## src/rtl/cache_subsystem.sv

```systemverilog
// Set-associative (1- or 2-way) write-back / write-allocate cache with single-word lines,
// a valid/ready request port, a done-pulse RAM port and saturating hit/miss counters.
module cache_subsystem #(
    parameter int ADDR_WIDTH = 32,
    parameter int DATA_WIDTH = 32,
    parameter int SETS       = 16,
    parameter int WAYS       = 2,
    parameter int CNT_WIDTH  = 16
) (
    input  logic                  clk,
    input  logic                  reset,
    input  logic                  req_valid,
    output logic                  req_ready,
    input  logic                  req_write,
    input  logic [ADDR_WIDTH-1:0] req_addr,
    input  logic [DATA_WIDTH-1:0] req_wdata,
    output logic                  resp_valid,
    output logic [DATA_WIDTH-1:0] resp_rdata,
    output logic                  mem_read,
    output logic                  mem_write,
    output logic [ADDR_WIDTH-1:0] mem_addr,
    output logic [DATA_WIDTH-1:0] mem_wdata,
    input  logic [DATA_WIDTH-1:0] mem_rdata,
    input  logic                  mem_done,
    output logic [CNT_WIDTH-1:0]  hit_count,
    output logic [CNT_WIDTH-1:0]  miss_count
);
    localparam int INDEX_BITS = $clog2(SETS);
    localparam int TAG_BITS   = ADDR_WIDTH - INDEX_BITS;

    typedef enum logic [2:0] {
        S_IDLE, S_LOOKUP, S_WRITEBACK, S_REFILL, S_RESPOND
    } state_t;

    state_t                r_state;
    logic [ADDR_WIDTH-1:0] r_addr;
    logic                  r_write;
    logic [DATA_WIDTH-1:0] r_wdata;
    logic                  r_victim;
    logic                  r_reqReady;
    logic                  r_respValid;
    logic [DATA_WIDTH-1:0] r_respRdata;
    logic                  r_memRead;
    logic                  r_memWrite;
    logic [ADDR_WIDTH-1:0] r_memAddr;
    logic [DATA_WIDTH-1:0] r_memWdata;
    logic [CNT_WIDTH-1:0]  r_hitCnt;
    logic [CNT_WIDTH-1:0]  r_missCnt;

    // Storage always holds two ways; with WAYS=1 way 1 is never selected and is trimmed away.
    logic [TAG_BITS-1:0]   r_tag  [2][SETS];
    logic [DATA_WIDTH-1:0] r_data [2][SETS];
    logic [SETS-1:0]       r_valid [2];
    logic [SETS-1:0]       r_dirty [2];
    logic [SETS-1:0]       r_lru;

    logic [INDEX_BITS-1:0] w_index;
    logic [TAG_BITS-1:0]   w_tag;
    logic                  w_hit0;
    logic                  w_hit1;
    logic                  w_hit;
    logic                  w_hitWay;
    logic                  w_victim;
    logic                  w_victimDirty;
    logic                  w_touch;
    logic                  w_fill;
    logic                  w_way;
    logic [DATA_WIDTH-1:0] w_fillData;
    logic                  w_fillDirty;

    assign w_index       = r_addr[INDEX_BITS-1:0];
    assign w_tag         = r_addr[ADDR_WIDTH-1:INDEX_BITS];
    assign w_hit0        = r_valid[0][w_index] && (r_tag[0][w_index] == w_tag);
    assign w_hit1        = (WAYS == 2) && r_valid[1][w_index] && (r_tag[1][w_index] == w_tag);
    assign w_hit         = w_hit0 | w_hit1;
    assign w_hitWay      = !w_hit0;
    assign w_victim      = ((WAYS == 1) || !r_valid[0][w_index]) ? 1'b0 :
                           (!r_valid[1][w_index] ? 1'b1 : r_lru[w_index]);
    assign w_victimDirty = r_valid[w_victim][w_index] && r_dirty[w_victim][w_index];

    // Touch updates LRU only; fill also writes tag/data/valid/dirty into the chosen way.
    always_comb begin
        w_touch     = 1'b0;
        w_fill      = 1'b0;
        w_way       = r_victim;
        w_fillData  = r_wdata;
        w_fillDirty = 1'b1;
        case (r_state)
            S_LOOKUP: begin
                if (w_hit) begin
                    w_touch = 1'b1;
                    w_fill  = r_write;
                    w_way   = w_hitWay;
                end else if (!w_victimDirty && r_write) begin
                    w_touch = 1'b1;
                    w_fill  = 1'b1;
                    w_way   = w_victim;
                end
            end
            S_WRITEBACK: begin
                if (mem_done && r_write) begin
                    w_touch = 1'b1;
                    w_fill  = 1'b1;
                end
            end
            S_REFILL: begin
                if (mem_done) begin
                    w_touch     = 1'b1;
                    w_fill      = 1'b1;
                    w_fillData  = mem_rdata;
                    w_fillDirty = 1'b0;
                end
            end
            default: ;
        endcase
    end

    always_ff @(posedge clk) begin
        if (reset) begin
            r_valid[0] <= '0;
            r_valid[1] <= '0;
            r_dirty[0] <= '0;
            r_dirty[1] <= '0;
            r_lru      <= '0;
        end else begin
            if (w_touch) r_lru[w_index] <= ~w_way;
            if (w_fill) begin
                r_tag[w_way][w_index]   <= w_tag;
                r_data[w_way][w_index]  <= w_fillData;
                r_valid[w_way][w_index] <= 1'b1;
                r_dirty[w_way][w_index] <= w_fillDirty;
            end
        end
    end

    // Control FSM; every port output is a register updated alongside the state.
    always_ff @(posedge clk) begin
        if (reset) begin
            r_state     <= S_IDLE;
            r_addr      <= '0;
            r_write     <= 1'b0;
            r_wdata     <= '0;
            r_victim    <= 1'b0;
            r_reqReady  <= 1'b1;
            r_respValid <= 1'b0;
            r_respRdata <= '0;
            r_memRead   <= 1'b0;
            r_memWrite  <= 1'b0;
            r_memAddr   <= '0;
            r_memWdata  <= '0;
            r_hitCnt    <= '0;
            r_missCnt   <= '0;
        end else begin
            r_respValid <= 1'b0;
            case (r_state)
                S_IDLE: begin
                    if (req_valid) begin
                        r_addr     <= req_addr;
                        r_write    <= req_write;
                        r_wdata    <= req_wdata;
                        r_reqReady <= 1'b0;
                        r_state    <= S_LOOKUP;
                    end
                end
                S_LOOKUP: begin
                    if (w_hit) begin
                        if (r_hitCnt != '1) r_hitCnt <= r_hitCnt + 1'b1;
                        if (!r_write) r_respRdata <= r_data[w_hitWay][w_index];
                        r_respValid <= 1'b1;
                        r_state     <= S_RESPOND;
                    end else begin
                        if (r_missCnt != '1) r_missCnt <= r_missCnt + 1'b1;
                        r_victim <= w_victim;
                        if (w_victimDirty) begin
                            r_memWrite <= 1'b1;
                            r_memAddr  <= {r_tag[w_victim][w_index], w_index};
                            r_memWdata <= r_data[w_victim][w_index];
                            r_state    <= S_WRITEBACK;
                        end else if (!r_write) begin
                            r_memRead <= 1'b1;
                            r_memAddr <= r_addr;
                            r_state   <= S_REFILL;
                        end else begin
                            r_respValid <= 1'b1;
                            r_state     <= S_RESPOND;
                        end
                    end
                end
                S_WRITEBACK: begin
                    if (mem_done) begin
                        r_memWrite <= 1'b0;
                        if (r_write) begin
                            r_respValid <= 1'b1;
                            r_state     <= S_RESPOND;
                        end else begin
                            r_memRead <= 1'b1;
                            r_memAddr <= r_addr;
                            r_state   <= S_REFILL;
                        end
                    end
                end
                S_REFILL: begin
                    if (mem_done) begin
                        r_memRead   <= 1'b0;
                        r_respRdata <= mem_rdata;
                        r_respValid <= 1'b1;
                        r_state     <= S_RESPOND;
                    end
                end
                S_RESPOND: begin
                    r_reqReady <= 1'b1;
                    r_state    <= S_IDLE;
                end
                default: r_state <= S_IDLE;
            endcase
        end
    end

    assign req_ready  = r_reqReady;
    assign resp_valid = r_respValid;
    assign resp_rdata = r_respRdata;
    assign mem_read   = r_memRead;
    assign mem_write  = r_memWrite;
    assign mem_addr   = r_memAddr;
    assign mem_wdata  = r_memWdata;
    assign hit_count  = r_hitCnt;
    assign miss_count = r_missCnt;
endmodule
```

## config.mk

```make
export PLATFORM = ihp-sg13g2
export DESIGN_NAME = cache_subsystem
export DESIGN_NICKNAME = d
export VERILOG_FILES = /design/src/rtl/cache_subsystem.sv
export SDC_FILE = /design/constraint.sdc
export NUM_CORES = 2
export LEC_CHECK = 0
export BUFFER_PORTS_ARGS = -buffer_cell sg13g2_buf_2
export CAP_MARGIN = 20
export CORE_MARGIN = 17
export CORE_UTILIZATION = 44
export DETAILED_ROUTE_END_ITERATION = 12
export GPL_TIMING_DRIVEN = 0
export PLACE_DENSITY = 0.72
export SYNTH_ARGS = -nofsm -noshare
export SYNTH_HDL_FRONTEND = slang
export SYNTH_SLANG_ARGS = --single-unit
```

## constraint.sdc

```tcl
create_clock -name clk -period 3.2 [get_ports clk]
set_input_delay 0.64 -clock clk [delete_from_list [all_inputs] [get_ports clk]]
set_output_delay 0.64 -clock clk [all_outputs]
set_load 0.1 [all_outputs]
```

==> flow_summary.json <==
{
  "cpMaxStageDelayCell": "and4_2",
  "io_buffers": 230,
  "power_mw": 81.2,
  "grt_pass1_wl_um": 779000,
  "worst_hold_slack_ns": 0.296,
  "cpPeakStageDelay_ns": 0.27,
  "clock_sinks": 2201,
  "violations": "fanout limit, setup timing",
  "grt_pass1_vias": 78500,
  "drive_above_1_share_pct": 14.1,
  "synth.area.top_cells": "dfrbpq_1 54%, mux2_1 21%, mux4_1 11%",
  "placed_cells": 10800,
  "end_kind": "flop",
  "seqCellArea_um2": 108000,
  "die_h_um": 706,
  "grt_max_degree": 17,
  "timing.final.crit_share_pct": 121,
  "finalWirelength_um": 591000,
  "nWellTaps": 0,
  "worstHoldPathType": "flop to flop",
  "place_congestion": 0.645,
  "clk_pin_slew_worst_paths_ns": 0.03,
  "syn_area_per_cell_um2": 26.0,
  "dieArea_um2": 499000,
  "fmax_mhz": 258,
  "clock_latency_ns": 0.47,
  "synth_seq_cells": 2201,
  "cp.arrival_ns": 4.22,
  "yosysWarnings": 1,
  "ant_nets": 0,
  "viasPerCell": 6.77,
  "power.leakage_nw": 14300,
  "post_drt_wl_per_cell_um": 50.9,
  "worst_clock_skew_ns": 0.0184,
  "final_util_pct": 57.4,
  "yosys.area.top_type": "dfrbpq_1",
  "worstHoldPathCells": 2,
  "grt_use_metal3_pct": 23.1,
  "io_pins": 233,
  "root_buffer": "buf_16",
  "outcome": "finished, violations left",
  "syn_area_um2": 199000,
  "post-place-ws_ns": -4.03,
  "r2r_cells": 24,
  "synthCells": 7642,
  "relSlewSlack_pct": 72.1,
  "h-tree-depth": 6,
  "core_area_um2": 449000,
  "crit_required_ns": 3.55,
  "critPathMaxFanout": 8,
  "via_count": 78700,
  "drtPass1Iterations": 8,
  "setup_ws_ns": -0.675,
  "yosys.cell_count.top_type": "mux2_1",
  "drtIter0Drc": 7280,
  "chipWidth_um": 706,
  "worstSetupStartpointType": "flop",
  "p_per_area_nw_per_um2": 315,
  "synth-seq-area-share_pct": 54.2,
  "final_nets": 11700,
  "grt_usage_pct": 14.4,
  "busiest_layer": "Metal2",
  "grt_util_metal2_pct": 31.1,
  "synthDistinctLibCells": 39,
  "grt_use_metal4_pct": 3.61,
  "nFillCells": 20900,
  "area_delta_synth_final_pct": 29.8,
  "slew_violations": 0,
  "cp_cell_sequence": "buf_4 > buf_8 > buf_4 > buf_4 > buf_2 > buf_4 > buf_2 > buf_2 > buf_2 > a21oi_1 > a22oi_1 > and4_1 > and4_2 > a22oi_1 > buf_8 > buf_16 > a221oi_1 > buf_4 > nand4_1 > buf_8 > buf_2 > buf_8 > buf_16 > mux2_1",
  "yosysTopAreaCellShare_pct": 54.2,
  "worstMarginPinSlew_ns": 0.699,
  "cts_buffers": 357,
  "timing.final.crit_period_ns": 3.88,
  "rsz0062_at_grt": "yes",
  "initial_core_util_pct": 44.3,
  "layoutNonFillerInstCount": 11600,
  "hold_violations": 0,
  "peakVddDrop_uv": 6030,
  "antenna_found_initial": 16,
  "clockBufferDepth": 4,
  "worstSetupPathType": "flop to flop",
  "synthFlopType": "dfrbpq_1",
  "num_rows": 177,
  "overflow": 0,
  "drc": 0,
  "finalSetupViolations": 2137,
  "cts_tree": "done",
  "drv_cap": 0,
  "synth_common_cells": "2335 x mux2_1, 2201 x dfrbpq_1, 555 x mux4_1, 478 x buf_1, 212 x nand2_1",
  "dp_hpwl_um": 456000,
  "drv_fanout": 2,
  "multiInputGateArea_um2": 78100
}
## timing repair
action                                   CTS  global route
hold buffers                               0             0
endpoints found under the setup margin  2138          2137
pin swaps                                 64            54
setup buffers                            211           268
resized for setup                        970           463
## per-stage QoR
step	area [µm²]	TNS, ns
2_1_floorplan	215000	0
3_5_place_dp	222000	-7976.14
6_report	258000	-1037.75
5_1_grt	258000	-1225.27
4_1_cts	249000	-930.83
3_3_place_gp	217000	-1126.42
## kinds of logic after synthesis
group	count (synthesis)	synth area share (%)
buffers and inverters	1016	6.57
AOI/OAI and AO/OA	448	2.24
DFF	2201	54.2
and+or+nand+nor	1049	4.75
muxes	2890	31.9
xor gates and xnor gates	37	0.270
other	1	0.00365
## cell usage in the layout, fill, tap and decap left out, drive strengths merged, types with 10 or more instances in the layout
cell type	synthesis	routed
nor3	86	86
a22oi	32	32
mux4	555	555
nand2	213	213
xnor2	37	37
buf	871	2654
mux2	2335	2335
and3	24	24
a21oi	189	189
or2	45	45
nor2b	91	91
a221oi	27	27
a21o	52	52
tiehi	1	2201
nand2b	51	51
nand3b	10	10
o21ai	148	148
nand4	74	74
nor4	29	29
inv	145	146
dfrbpq	2201	2201
nor2	155	155
and2	61	61
or3	26	26
nand3	170	170
## power by group
part           internal (mW)  switching [mW]  total, mW
logic                   7.02            8.23       15.2
registers               38.3           0.269       38.6
clock network           18.3            9.11       27.4
## final timing paths
path | from | slack, ns | end
worst min-delay path | mem_read | 0.30 | mem_read
worst max-delay path | r_addr[2] | -0.68 | r_tag[1][266]
worst min register to register | mem_read | 0.30 | mem_read
worst max register to register | r_addr[2] | -0.68 | r_tag[1][266]
## layer usage
layer / up-vias / part of all wire (%) / wire (µm)
Metal4: 720 / 9.7 / 57600
Metal1: 36000 / - / -
Metal2: 37700 / 45 / 266000
Metal5: - / 2.1 / 12400
Metal3: 4284 / 43 / 255000
## layout make-up
| type | count | area share (%) |
|---|---|---|
| Buffer | 842 | 5.59 |
| Timing Repair Buffer | 1410 | 8.75 |
| Multi-Input combinational cell | 4424 | 30.3 |
| Sequential cell | 2201 | 41.8 |
| Antenna cell | 4 | 0.00844 |
| Clock buffer | 402 | 7.07 |
| Clock inverter | 1 | 0.00211 |
| Inverter | 145 | 0.309 |
| Tie cell | 2201 | 6.19 |
## sequential cells by signal, summed over array words and instances, names as in the netlist, 3 cells and up
| register | flops |
|---|---|
| hit_count | 16 |
| mem_addr | 32 |
| mem_wdata | 32 |
| miss_count | 16 |
| r_addr | 32 |
| r_data | 1024 |
| r_dirty | 32 |
| r_lru | 16 |
| r_state | 3 |
| r_tag | 896 |
| r_valid | 32 |
| r_wdata | 32 |
| resp_rdata | 32 |
## critical path: cells and delay by family, from the launching register on
kind                   cells  cell delay (ns)
AND/OR/NAND/NOR            3             0.69
flip-flops                 1             0.18
multiplexers               1             0.13
AO/OA/AOI/OAI              4             0.57
buffers and inverters     16             2.15
(Power assumes the default switching activity.)
